**config.mk**
```make
export PLATFORM = ihp-sg13g2
export DESIGN_NAME = pkt_assembler
export DESIGN_NICKNAME = d
export VERILOG_FILES = /design/src/rtl/pa_pkg.sv /design/src/rtl/crc8_byte_calc.sv /design/src/rtl/pkt_assembler.sv
export SDC_FILE = /design/constraint.sdc
export NUM_CORES = 1
export LEC_CHECK = 0
export BUFFER_PORTS_ARGS = -buffer_cell sg13g2_buf_1
export CAP_MARGIN = 0
export CORE_MARGIN = 20
export CORE_UTILIZATION = 60
export CTS_CLUSTER_DIAMETER = 120
export DETAILED_ROUTE_END_ITERATION = 10
export MAX_ROUTING_LAYER = Metal4
export PLACE_DENSITY_LB_ADDON = 0.12
export SYNTH_ARGS = -nofsm -noshare
export SYNTH_HDL_FRONTEND = slang
export SYNTH_SLANG_ARGS = --single-unit
export TNS_END_PERCENT = 50
```
**constraint.sdc**
```tcl
create_clock -name clk -period 2.45 [get_ports clk]
set_clock_uncertainty 0.2 [all_clocks]
set_input_delay 0.1225 -clock clk [delete_from_list [all_inputs] [get_ports clk]]
set_output_delay 0.1225 -clock clk [all_outputs]
set_load 0.005 [all_outputs]
```
**src/rtl/pa_pkg.sv**
```systemverilog
// pa_pkg: shared states and constants for the packet assembler
package pa_pkg;
  typedef enum logic [2:0] {IDLE, HDR_WR, PAYLOAD, CRC_WR, DONE} pa_state_t;
  localparam logic [2:0] SOP = 3'b111;
  localparam int HDR_BYTES = 2;
  localparam logic [7:0] CRC_POLY = 8'h07;
endpackage

```
**src/rtl/crc8_byte_calc.sv**
```systemverilog
// crc8_byte_calc: one MSB-first CRC-8 step over a full byte
module crc8_byte_calc
  import pa_pkg::*;
(
  input  logic [7:0] crc_in,
  input  logic [7:0] data_in,
  output logic [7:0] crc_out
);
  always_comb begin
    logic [7:0] c;
    c = crc_in ^ data_in;
    for (int i = 0; i < 8; i++) c = c[7] ? {c[6:0], 1'b0} ^ CRC_POLY : {c[6:0], 1'b0};
    crc_out = c;
  end
endmodule

```
**src/rtl/pkt_assembler.sv**
```systemverilog
// pkt_assembler: writes header, payload bytes and trailing CRC-8 of a packet to memory
module pkt_assembler
  import pa_pkg::*;
#(
  parameter int ADDR_W = 14,
  parameter int DATA_W = 32
) (
  input  logic              clk,
  input  logic              reset,
  input  logic              pa_start,
  input  logic [ADDR_W-1:0] pa_addr_hdr,
  input  logic [3:0]        pa_pkt_type,
  input  logic [3:0]        pa_byte_cnt,
  input  logic [7:0]        in_data,
  input  logic              in_valid,
  output logic              in_ready,
  output logic [ADDR_W-1:0] mem_addr,
  output logic [3:0]        mem_we,
  output logic [DATA_W-1:0] mem_data,
  output logic              pa_busy,
  output logic              pa_irq,
  output logic [7:0]        pa_crc
);
  pa_state_t state, state_nx;
  logic [ADDR_W-1:0] addr_hdr;
  logic [3:0] pkt_type, byte_cnt, k, ecc;
  logic [7:0] crc, crc_nx, d;
  logic [15:0] hdr;
  logic take;
  assign d = {pkt_type, byte_cnt};
  assign ecc = {d[4] ^ d[5] ^ d[6] ^ d[7], d[1] ^ d[2] ^ d[3] ^ d[7],
                d[0] ^ d[2] ^ d[3] ^ d[5] ^ d[6], d[0] ^ d[1] ^ d[3] ^ d[4] ^ d[6]};
  assign hdr = {SOP, ^d, pkt_type, byte_cnt, ecc};
  assign take = in_valid && state == PAYLOAD;
  crc8_byte_calc u_crc (.crc_in(crc), .data_in(in_data), .crc_out(crc_nx));
  always_ff @(posedge clk) begin
    if (reset) state <= IDLE;
    else state <= state_nx;
  end
  always_comb begin
    state_nx = state;
    in_ready = 1'b0;
    mem_we   = 4'b0000;
    mem_addr = addr_hdr;
    mem_data = DATA_W'(hdr);
    pa_busy  = state != IDLE;
    pa_irq   = 1'b0;
    case (state)
      IDLE: state_nx = pa_start ? HDR_WR : IDLE;
      HDR_WR: begin
        mem_we   = 4'b0011;
        state_nx = PAYLOAD;
      end
      PAYLOAD: begin
        in_ready = 1'b1;
        mem_we   = take ? 4'b0001 : 4'b0000;
        mem_addr = addr_hdr + ADDR_W'(HDR_BYTES) + ADDR_W'(k);
        mem_data = DATA_W'(in_data);
        state_nx = (take && k == byte_cnt) ? CRC_WR : PAYLOAD;
      end
      CRC_WR: begin
        mem_we   = 4'b0001;
        mem_addr = addr_hdr + ADDR_W'(byte_cnt) + ADDR_W'(HDR_BYTES + 1);
        mem_data = DATA_W'(crc);
        state_nx = DONE;
      end
      DONE: begin
        pa_irq   = 1'b1;
        state_nx = IDLE;
      end
      default: state_nx = IDLE;
    endcase
  end
  always_ff @(posedge clk) begin
    if (reset) begin
      addr_hdr <= '0;
      pkt_type <= '0;
      byte_cnt <= '0;
      k        <= '0;
      crc      <= '0;
      pa_crc   <= '0;
    end else begin
      if (state == IDLE && pa_start) begin
        addr_hdr <= pa_addr_hdr;
        pkt_type <= pa_pkt_type;
        byte_cnt <= pa_byte_cnt;
        k        <= '0;
        crc      <= '0;
      end
      if (take) begin
        k   <= k + 4'd1;
        crc <= crc_nx;
      end
      if (state == CRC_WR) pa_crc <= crc;
    end
  end
endmodule

```
### After elaboration in Yosys (flattened, before gate mapping)

Index checks and enable logic that the tools add are counted.
W data, S select, Z words.

| cells by class | value |
|---|---|
| add/sub/neg operators | 5 |
| multiply operators | 0 |
| div/mod/pow operators | 0 |
| order comparisons | 0 |
| eq/ne operators | 5 |
| shift-type cells | 0 |
| mux-type cells | 21 |
| bitwise operators | 23 |
| reductions and logical operators | 7 |

Operator list:

| cell | count |
|---|---|
| $pmux W16 S2 | 1 |
| $add A14 B2 Y14 const B | 2 |
| $add A14 B4 Y14 | 2 |
| $pmux W14 S2 | 1 |
| $mux W3 | 8 |
| $not A3 Y3 | 8 |
| $mux W8 | 2 |
| $xor A1 B1 Y1 | 14 |
| $pmux W3 S4 | 1 |
| $mux W4 | 2 |
| $reduce_xor A8 Y1 | 1 |
| $xor A8 B8 Y8 | 1 |
| $eq A3 B2 Y1 const B | 2 |
| $pmux W2 S3 | 1 |
| $mux W1 | 5 |
| $add A4 B1 Y4 const B | 1 |
| $eq A4 B4 Y1 | 1 |
| $eq A3 B1 Y1 const B | 1 |
| $eq A3 B3 Y1 const B | 1 |
| $logic_and A1 B1 Y1 | 3 |
| $logic_not A3 Y1 | 1 |
| $reduce_bool A3 Y1 | 1 |
| $reduce_bool A2 Y1 | 1 |

| word-level totals | value |
|---|---|
| flip-flop bits (word level) | 45 |
| latch bits | 0 |
| bits in writable memories | 0 |
| ROM bits | 0 |
| output and inout port bits | 61 |
| memories kept | 0 |

### Longest topological paths before layout

Gate-level depths: netlist (run 1).

| logic depth | value |
|---|---|
| depth in word-level cells | 18 |
| gate-level depth with buffers | 10 |
| depth with buffers taken out | 8 |

### By module

From an unflattened synthesis (run 1), not the netlist that was laid out.

| unflattened totals | value |
|---|---|
| cell total of the unflattened synthesis | 414 |
| area total of the unflattened synthesis | 5,800.3 um^2 |

By module, submodules not included:

| module | times used | cells an instance | area an instance (um^2) | seq. area each (um^2) |
|---|---|---|---|---|
| pkt_assembler | 1 | 393 | 5,495.4 | 2,204.5 |
| crc8_byte_calc | 1 | 21 | 304.8 | 0.0 |

### Least setup slack after synthesis (run 1)

Ideal clock, no wire load.

| timing | value |
|---|---|
| path type | flip-flop to output port |
| start | register k[2] |
| end | output port mem_addr[13] |
| data arrival time | 1,197 ps |
| setup slack | 930 ps |
| stages on the path, launching flop included | 10 |
| path buffers | 2 |
| cells stage by stage | dfrbpq_1 -> buf_8 -> xor2_1 -> mux2_1 -> nor3_2 -> or3_2 -> a22oi_1 -> buf_8 -> nor4_2 -> xor2_1 |

| on the way | value |
|---|---|
| longest elaborated chain between the ends | 2 |

Ends and longest elaborated chain:

| what | line | text |
|---|---|---|
| start, declared | pkt_assembler.sv:26 | `logic [3:0] pkt_type, byte_cnt, k, ecc;` |
| start signal, assigned | pkt_assembler.sv:91 | `k <= k + 4'd1;` |
| $add A14 B4 Y14 | pkt_assembler.sv:57 | `mem_addr = addr_hdr + ADDR_W'(HDR_BYTES) + ADDR_W'(k);` |
| $pmux W14 S2 | pkt_assembler.sv:48 | `case (state)` |
| end, declared | pkt_assembler.sv:17 | `output logic [ADDR_W-1:0] mem_addr,` |

Every way passes these cells.

### Worst setup path after layout (run 1)

| timing | value |
|---|---|
| start | register state[0] |
| end | register addr_hdr[13] |

| on the way | value |
|---|---|
| longest elaborated chain between the ends | 2 |

Ends and longest elaborated chain:

| what | line | text |
|---|---|---|
| start, declared | pkt_assembler.sv:24 | `pa_state_t state, state_nx;` |
| start signal, assigned | pkt_assembler.sv:38 | `else state <= state_nx;` |
| $logic_not A3 Y1 | pkt_assembler.sv:83 | `if (state == IDLE && pa_start) begin` |
| $logic_and A1 B1 Y1 | pkt_assembler.sv:83 |  |
| end signal, assigned | pkt_assembler.sv:84 | `addr_hdr <= pa_addr_hdr;` |
| end, declared | pkt_assembler.sv:25 | `logic [ADDR_W-1:0] addr_hdr;` |

Every way passes these cells.
A chain may end at the register's enable or synchronous reset.

==> results.ini, run 1 <==
[placed_design]
globalplace.congestion=0.655
dp_hpwl_microns=10900
dpl_cell_area_sq_um=6880
port_buffers=76
dpl_worst_slack_ns=0.391

[drt]
drtPass1Iterations=4
routedWlPerCell_microns=23.2
num_vias=3210
post_drt_via_cell_ratio=5.42
drt_wl_total_microns=13800
drt_first_iter_violations=177
drt.antenna.violating_nets=0
drc_errors=0

[critical_path]
critPathRequiredTime_ns=2.37
critical_path_peak_fanout=8
critPathLaunch=state[0]$_SDFF_PP0_
critPathCaptureType=flip-flop
criticalPathCategory=flip-flop to flip-flop
critical_register_to_register_path_startpoint=state[0]$_SDFF_PP0_
arrival_ns=2.12
startpoint_type=flip-flop

[pwr]
swShare=0.242
pwr-share-comb=0.231
cell_leakage_power_uw=0.201
p_int_uw=1360
power.switching_uw=436
pwr-share-seq=0.597
clockPowerShare=0.172
power_density_nw_per_um2=242
vdd.ir_drop.worst_mv=4.84

[synth]
yosysSeqAreaShare=0.346
number_of_synthesis_warnings=1
post_synth_inst_count=440
leading_post_synthesis_cells_by_cell_area=sg13g2_dfrbpq_1 35%, sg13g2_xnor2_1 9.8%, sg13g2_nand2_1 9.0%, sg13g2_a21oi_1 6.7%, sg13g2_xor2_1 5.0%
netlist_area_sq_um=6380
synth_largest_area_cell=sg13g2_dfrbpq_1
postSynthRegisterBits=45
post_synth.cell_area_avg_sq_um=14.5
yosysTopAreaCellShare=0.346
post_synth_num_cell_types=38

[global_routing]
metal2_usage=0.245
grt_usage=0.131
grt_first_pass_wirelength_microns=21400
use_metal4=0.00139
groute.layer.metal3.usage=0.142
overflow=0
largest_net_degree_at_the_start_of_global_routing=9
global_route.peak_usage_layer=Metal2
grt_pass1_vias=3324
antenna_found_initial=0

[sta]
fanout_violations=0
timing.max_slew.rel_slack=0.871
report.final.slew_viol_count=0
tightestPinTransition_ns=0.322
setup_ws_ns=0.242
hold_ws_ns=0.0129
hold_viol=0
rsz_0062_raised_after_global_routing=false
fin_tns_setup_ns=0
post-route-min-period_ns=2.21
final_min_period_over_clock_period=0.901
setup_viol=0
highest_attainable_clock_frequency_ghz=0.453

[layout]
area_delta_synth_final_pct=16.9
stdcell_area_sq_um=7460
fin_util=0.738
n_antenna_cell=0
nNetsFinal=625
drive_gt1_frac=0.0507

[floorplanning]
die_width_microns=143
die-height_microns=143
io-pin-count=95
floorplan.die_area_sq_um=20500
rows=26
coreArea_sq_um=10100
starting_density=0.632
tap-cell-count=0

[clocking]
tritoncts_num_sinks=45
worst_skew_pair.late_latency_ns=0.23
clk_pin_slew_ns=0.05
cts_tree=built
post_cts.resized_instances=0
clock_path_buffers=2
tritoncts_buffer_count=9
cts-root-buf=sg13g2_buf_4
cts-htree-levels=3

[flow_run]
max-cap-violations=0

[worst_hold_path]
worstHoldStart=in_data[0]
min-delay-path-class=input pin to flip-flop

[status]
status=complete, no violations

==> per-layer routing <==
layer	wire, microns	vias up
Metal1	-	1693
Metal2	7500	1446
Metal3	5840	71
Metal4	410	0
Metal5	0	-
==> cells in the final DEF (no fill, tap or decap), drive strengths merged, types with 4 or more instances in the layout <==
cell / netlist / routed
dfrbpq: 45 / 45
a22oi: 6 / 6
mux2: 6 / 6
nand3: 8 / 8
and2: 19 / 19
nand2: 79 / 79
a21oi: 48 / 48
xor2: 22 / 22
xnor2: 43 / 43
buf: 58 / 121
o21ai: 21 / 21
dlygate4sd3: 0 / 25
nor2: 31 / 31
nand3b: 6 / 6
and3: 4 / 4
nor3: 11 / 11
tielo: 1 / 18
inv: 10 / 13
tiehi: 1 / 45
nor4: 4 / 4
==> final timing paths <==
path	end	slack (ns)	cells past startpoint
worst max-delay path	addr_hdr[13]$_SDFFE_PP0P_	0.24	9
worst min-delay path	crc[0]$_SDFFE_PP0P_	0.01	4
worst max register to register	addr_hdr[13]$_SDFFE_PP0P_	0.24	9
worst min register to register	pa_crc[1]$_SDFFE_PP0P_	0.11	2
==> registers in the layout (all words and copies together) (netlist names) <==
name and count:
addr_hdr 14, crc 8, pa_crc 8, byte_cnt 4
k 4, pkt_type 4, state 3
==> power by group through the flow <==
| stage | registers (uW) | logic [uW] | clock network [uW] |
|---|---|---|---|
| floorplan | 1070 | 315 | 0 |
| detailed placement | 1090 | 385 | 0 |
| global route | 1080 | 462 | 345 |
| finish | 1080 | 416 | 309 |
| global placement | 1090 | 382 | 0 |
| CTS | 1070 | 413 | 316 |
==> cell type report <==
cell class	count	area [sq um]
tie cells	63	457
clock inverters	3	16.3
inverters	10	59.9
clock buffers	9	131
flip-flops and latches	45	2200
repair buffers	137	1240
multi-input cells	325	3350
fillers	498	2640
==> timing repair <==
action / in CTS / in global routing
endpoints found under the setup margin: 0 / 7
setup buffers: 0 / 1
hold buffers: 25 / 0
endpoints found under the hold margin: 22 / 0
==> worst max-delay path, stage by stage (launching register included) <==
cell	delay, ns
sg13g2_dfrbpq_1	0.18
sg13g2_buf_1	0.16
sg13g2_buf_1	0.19
sg13g2_nor3_1	0.22
sg13g2_and2_1	0.24
sg13g2_buf_1	0.16
sg13g2_buf_1	0.19
sg13g2_nand2_1	0.09
sg13g2_a21oi_1	0.08
sg13g2_dlygate4sd3_1	0.39
==> cell usage after synthesis (all sizes together) <==
cell and instances:
nand2 79, buf 58, a21oi 48, dfrbpq 45, xnor2 43, nor2 31
xor2 22, o21ai 21, and2 19, nor3 11, inv 10, nand3 8
a22oi 6, mux2 6, nand3b 6, and3 4, nor4 4, nand4 3
nor2b 3, or3 3, a21o 2, a221oi 2, or2 2, or4 2
tiehi 1, tielo 1
==> through the flow <==
step           power (uW)  std cells
6_report             1800        592
5_1_grt              1880        592
4_1_cts              1800        591
3_5_place_dp         1470        554
3_3_place_gp         1470        554
2_1_floorplan        1390        501
==> logic make-up after synthesis <==
group,after synthesis,synth area share
flip-flops,45,0.346
AND/OR/NAND/NOR,175,0.242
multiplexers,6,0.0171
AO/OA/AOI/OAI,79,0.118
other,2,0.00228
XOR/XNOR,65,0.148
buffers and inverters,68,0.127
Note: power is estimated with default switching activity, not from simulation.
==> inputs of run 2 (changes only) <==
- CORE_UTILIZATION: 60 -> 55
- RECOVER_POWER: not set -> 50
==> run 2 against run 1 <==
Sequential share of layout area grew 0.058 points. Die area grew 6.5%. Setup slack gained 0.072 ns. Combinational power shrank 1%. Core utilization shrank 5.7 points. Maximum frequency grew 3.4%. Cell area shrank 0.19%. Hold slack gained 0.0035 ns. Highest routed layer unchanged.
==> results.ini, run 2 (same netlist as run 1, synthesis figures left out) <==
[clocking]
tritoncts_num_sinks=45  ; unchanged
cts_tree=built
worst_skew_pair.late_latency_ns=0.23  ; about the same
tritoncts_buffer_count=9  ; unchanged
cts-htree-levels=3  ; unchanged
cts-root-buf=sg13g2_buf_4
clk_pin_slew_ns=0.05  ; about the same
post_cts.resized_instances=0  ; unchanged
clock_path_buffers=2  ; unchanged

[layout]
drive_gt1_frac=0.0474  ; -0.00330
fillerInstances=579  ; +16%
largest_reg_flops=14  ; unchanged
regMostFlops=addr_hdr
layout.cells.most_common=sg13g2_buf_1
nNetsFinal=624  ; -0.16%
sequential_cell_area_sq_um=2200  ; unchanged
area_delta_synth_final_pct=16.7
number_of_non_filler_instances_in_the_completed_layout=591  ; -0.17%
reg.largest.list=addr_hdr x14, crc x8, pa_crc x8
n_antenna_cell=0  ; unchanged
most-common-layout-cells=109 x sg13g2_buf_1, 79 x sg13g2_nand2_1, 47 x sg13g2_a21oi_1
multi_input_area_sq_um=3340  ; -0.22%

[sta]
tightestPinTransition_ns=0.398  ; +0.0758 ns
final_min_period_over_clock_period=0.872  ; -0.0295
timing.max_slew.rel_slack=0.841  ; -0.0302
setup_viol=0  ; unchanged
report.final.slew_viol_count=0  ; unchanged
fin_tns_setup_ns=0  ; unchanged
post-route-min-period_ns=2.14  ; -0.0722 ns
fanout_violations=0  ; unchanged
hold_viol=0  ; unchanged
rsz_0062_raised_after_global_routing=false
highest_attainable_clock_frequency_ghz=0.468  ; +3.4%

[status]
status=complete, no violations

[global_routing]
largest_net_degree_at_the_start_of_global_routing=9  ; unchanged
overflow=0  ; unchanged
antenna_found_initial=0  ; unchanged
grt_pass1_vias=3242  ; -2.5%
grt_first_pass_wirelength_microns=21200  ; -1.1%
grt_usage=0.118  ; -0.0126

[floorplanning]
starting_density=0.584  ; -0.0479
rows=27  ; +3.8%
io-pin-count=95  ; unchanged
tap-cell-count=0  ; unchanged
coreArea_sq_um=10900  ; +8.2%
die-height_microns=148  ; +3.2%
die_width_microns=148  ; +3.2%
floorplan.die_area_sq_um=21800  ; +6.5%

[placed_design]
globalplace.congestion=0.694  ; +6.0%
port_buffers=76  ; unchanged
placedCellCount=553  ; -0.18%
dp_hpwl_microns=10800  ; -1.0%

[worst_hold_path]
min-delay-path-class=input pin to flip-flop

[critical_path]
critical_path_peak_fanout=8  ; unchanged
worst_setup_slack_for_register_to_register_paths_ns=0.53  ; +0.29 ns
startpoint_type=flip-flop
arrival_ns=1.81  ; -0.31 ns
cpMaxStageDelayCell=sg13g2_nor2b_1
path_cells=nor2b_1 > inv_4 > nor3_2 > and2_2 > a22oi_1 > buf_8 > nor4_2 > xor2_1 > buf_1
critPathCaptureType=primary output
critPathRequiredTime_ns=2.13  ; -0.24 ns
worst_path_largest_cell_delay_ns=0.39  ; about the same
criticalPathCategory=flip-flop to primary output

[drt]
drtPass1Iterations=5  ; +1
drt_wl_total_microns=13400  ; -2.5%
post_drt_via_cell_ratio=5.26  ; -3.0%
drt_first_iter_violations=136  ; -23%
drt.antenna.violating_nets=0  ; unchanged
drc_errors=0  ; unchanged
num_vias=3107  ; -3.2%
routedWlPerCell_microns=22.7  ; -2.4%

[pwr]
cell_leakage_power_uw=0.247  ; +23%
vdd.ir_drop.worst_mv=6.09  ; +26%
power_density_nw_per_um2=241  ; -0.20%

[flow_run]
max-cap-violations=0  ; unchanged

[run 2: cell types whose count changed in the layout (fill, tap and decap cells not counted)]
cell | previous run | this run
sg13g2_nor2_1 | 27 | 28
sg13g2_nor2b_2 | 1 | 0
sg13g2_nor2b_1 | 2 | 3
sg13g2_nor2_2 | 4 | 3
sg13g2_buf_1 | 110 | 109
[run 2: what timing repair did]
item / 4_1_cts / 5_1_grt
setup endpoints to repair: 0 / 6
endpoints found under the hold margin: 26 / 0
hold buffers: 25 / 0
setup buffers: 0 / 1
[run 2: path summary, 6_finish.rpt]
| check | startpoint | end | cells after the start |
|---|---|---|---|
| setup reg to reg | state[1]$_SDFF_PP0_ | crc[4]$_SDFFE_PP0P_ | 8 |
| setup / recovery | state[1]$_SDFF_PP0_ | mem_addr[13] | 9 |
| hold / removal | pa_start | state[0]$_SDFF_PP0_ | 4 |
| hold reg to reg | pa_crc[1]$_SDFFE_PP0P_ | pa_crc[1]$_SDFFE_PP0P_ | 2 |
[run 2: stage by stage]
stage	worst slack, ns	utilization	hold WS [ns]	total power (uW)	cell area (sq um)
after CTS	0.0979	0.680	0.00664	1810	7420
after detailed placement	0.355	0.629	0.0911	1470	6870
final	0.314	0.681	0.0164	1790	7440
after global routing	0.111	0.681	0.0215	1890	7440
after floorplan	0.930	-	0.0281	1390	6820
after global placement	0.489	0.629	0.0854	1470	6870
[run 2: power breakdown]
part	switching (uW)	internal [uW]
Combinational	230	182
Clock	168	139
Sequential	33.4	1040
[run 2: cell type report]
type,count,share of cell area
tie cells,63,0.0614
clock buffers,9,0.0176
clock inverters,3,0.00219
flip-flops and latches,45,0.296
repair buffers,136,0.166
inverters,10,0.00805
multi-input cells,325,0.449
[run 2: critical path, delay by kind of cell (launching register included)]
kind,cells,cell delay [ns]
and+or+nand+nor,4,0.78
buffers and inverters,3,0.31
DFF,1,0.27
xor gates and xnor gates,1,0.14
AOI/OAI and AO/OA,1,0.08
[run 2: metal layers]
layer / vias up / global-route usage / wire, microns
Metal1: 1684 / - / -
Metal2: 1378 / 0.216 / 7150
Metal3: 45 / 0.133 / 5970
Metal4: 0 / 0 / 296
Metal5: - / - / 0
==> inputs of run 3 (changes only) <==
- CELL_PAD_IN_SITES_DETAIL_PLACEMENT: not set -> 1
- CELL_PAD_IN_SITES_GLOBAL_PLACEMENT: not set -> 2
- CORE_UTILIZATION: 55 -> 37
==> run 3 against run 2 <==
Register-to-register slack worse by 0.12 ns. Combinational power grew 2%. Largest cell class unchanged. Cell count unchanged. Core utilization decreased by 24 points. Hold slack gained 0.0015 ns. First-iteration DRC count increased by 2.2%. Clock power is 6% higher. Routed wire length increased by 12%. Count of clock-buffer cells in the layout unchanged. Sequential share of layout area increased by 0.065 points. Highest routed layer unchanged.
==> results.ini, run 3 (same netlist as run 1, synthesis figures left out) <==
[clocking]
cts-root-buf=sg13g2_buf_4
cts_setup_buffers=0  ; unchanged
tritoncts_buffer_count=9  ; unchanged
worst_skew_pair.late_latency_ns=0.23  ; about the same
cts-htree-levels=3  ; unchanged
tritoncts_num_sinks=45  ; unchanged
cts_tree=built
clock_path_buffers=2  ; unchanged
clk_pin_slew_ns=0.05  ; about the same

[global_routing]
antenna_found_initial=0  ; unchanged
grt_usage=0.0984  ; -0.0196
grt_first_pass_wirelength_microns=23400  ; +10%
largest_net_degree_at_the_start_of_global_routing=9  ; unchanged
grt_pass1_vias=3378  ; +4.2%
overflow=0  ; unchanged

[sta]
setup_viol=0  ; unchanged
highest_attainable_clock_frequency_ghz=0.459  ; -2.0%
rsz_0062_raised_after_global_routing=false
tightestPinTransition_ns=0.339  ; -0.0592 ns
report.final.slew_viol_count=0  ; unchanged
fanout_violations=0  ; unchanged
final_min_period_over_clock_period=0.889  ; +0.0173
fin_tns_setup_ns=0  ; unchanged
post-route-min-period_ns=2.18  ; +0.0425 ns
timing.max_slew.rel_slack=0.865  ; +0.0236
hold_viol=0  ; unchanged

[critical_path]
worst_path_largest_cell_delay_ns=0.24  ; -0.15 ns
critPathCaptureType=primary output
arrival_ns=1.86  ; +0.05 ns
regToRegEndpoint=pkt_type[0]$_SDFFE_PP0P_
startpoint_type=flip-flop
worst_setup_slack_for_register_to_register_paths_ns=0.41  ; -0.12 ns
critPathRequiredTime_ns=2.13  ; about the same
critical_path_peak_fanout=8  ; unchanged
path_cells=buf_1 > xor2_1 > mux2_1 > nor3_2 > or3_2 > a22oi_1 > buf_2 > nor4_2 > xor2_1 > buf_1
cpMaxStageDelayCell=sg13g2_dfrbpq_1
critical_register_to_register_path_startpoint=state[2]$_SDFF_PP0_
criticalPathCategory=flip-flop to primary output
rr_worst_depth=7  ; -1

[floorplanning]
floorplan.die_area_sq_um=29300  ; +35%
starting_density=0.379  ; -0.205
tap-cell-count=0  ; unchanged
die-height_microns=171  ; +16%
die_width_microns=171  ; +16%
io-pin-count=95  ; unchanged
rows=34  ; +26%
coreArea_sq_um=16800  ; +54%

[drt]
drtPass1Iterations=4  ; -1
post_drt_via_cell_ratio=5.15  ; -2.0%
drt_first_iter_violations=139  ; +2.2%
routedWlPerCell_microns=25.4  ; +12%
drc_errors=0  ; unchanged
drt_wl_total_microns=15000  ; +12%
drt.antenna.violating_nets=0  ; unchanged
num_vias=3044  ; -2.0%

[worst_hold_path]
hold_path_depth=4  ; unchanged
whs_endpoint=addr_hdr[5]$_SDFFE_PP0P_
min-delay-path-class=input pin to flip-flop
worstHoldStart=pa_start

[status]
status=complete, no violations

[layout]
drive_gt1_frac=0.0457  ; -0.00169
n_antenna_cell=0  ; unchanged
fillerInstances=1245  ; +120%
sequential_cell_area_sq_um=2200  ; unchanged
most-common-layout-cells=110 x sg13g2_buf_1, 79 x sg13g2_nand2_1, 47 x sg13g2_a21oi_1
layout.cells.most_common=sg13g2_buf_1
largest_reg_flops=14  ; unchanged
regMostFlops=addr_hdr
fin_util=0.441  ; -0.240
nNetsFinal=624  ; unchanged
reg.largest.list=addr_hdr x14, crc x8, pa_crc x8
multi_input_area_sq_um=3340  ; unchanged
area_delta_synth_final_pct=16.4

[pwr]
vdd.ir_drop.worst_mv=13.5  ; +120%
cell_leakage_power_uw=0.565  ; +130%
power_density_nw_per_um2=245  ; +1.5%

[placed_design]
globalplace.congestion=0.590  ; -15%
dp_hpwl_microns=12000  ; +10%
port_buffers=76  ; unchanged

[flow_run]
max-cap-violations=0  ; unchanged

[run 3: cell count changes in the layout (fill, tap and decap cells not counted)]
cell,delta
sg13g2_buf_8,-1
sg13g2_buf_1,+1
[run 3: metal layers]
metal	vias up	GRT usage	wire, microns
Metal4	0	0	96
Metal1	1687	-	-
Metal5	-	-	0
Metal2	1340	0.197	9050
Metal3	17	0.0982	5880
[run 3: worst max-delay path, delay by kind of cell (launching register included)]
family / cells / cell delay [ns]
and+or+nand+nor: 3 / 0.44
buffers and inverters: 3 / 0.43
xor gates and xnor gates: 2 / 0.27
DFF: 1 / 0.24
muxes: 1 / 0.18
AOI/OAI and AO/OA: 1 / 0.06
[run 3: per-stage QoR]
step / hold slack (ns) / cell area (sq um) / worst slack, ns / std cells / power [uW]
floorplan: 0.0281 / 6820 / 0.930 / 501 / 1390
finish: 0.0179 / 7420 / 0.272 / 591 / 1820
CTS: 0.00275 / 7430 / 0.171 / 591 / 1840
global placement: 0.0836 / 6870 / 0.509 / 554 / 1480
global route: 0.0180 / 7420 / 0.0595 / 591 / 1920
detailed placement: 0.0930 / 6870 / 0.442 / 554 / 1490
[run 3: where the power goes]
part	total [uW]	internal, uW	switching [uW]
registers	1070	1040	30.3
clock network	324	139	184
logic	421	182	239
[run 3: worst max path at each step]
stage                              from            to  depth (start not counted)
6_report       addr_hdr[2]$_SDFFE_PP0P_  mem_addr[13]                         10
4_1_cts        addr_hdr[2]$_SDFFE_PP0P_  mem_addr[13]                         10
3_5_place_dp   addr_hdr[2]$_SDFFE_PP0P_  mem_addr[13]                         10
3_3_place_gp   addr_hdr[2]$_SDFFE_PP0P_  mem_addr[13]                         10
5_1_grt        addr_hdr[2]$_SDFFE_PP0P_  mem_addr[13]                         10
2_1_floorplan         k[2]$_SDFFE_PP0P_  mem_addr[13]                          9
[run 3: final cells by class]
cell class / instances / area share
Clock inverter: 3 / 0.00220
Inverter: 10 / 0.00806
Sequential cell: 45 / 0.297
Multi-Input combinational cell: 325 / 0.450
Timing Repair Buffer: 136 / 0.164
Clock buffer: 9 / 0.0176
Tie cell: 63 / 0.0616
[run 3: timing repair]
item                                    CTS  global route
hold endpoints to repair                 22             0
gates resized for setup                   0             1
hold buffers                             25             0
endpoints found under the setup margin    0             1
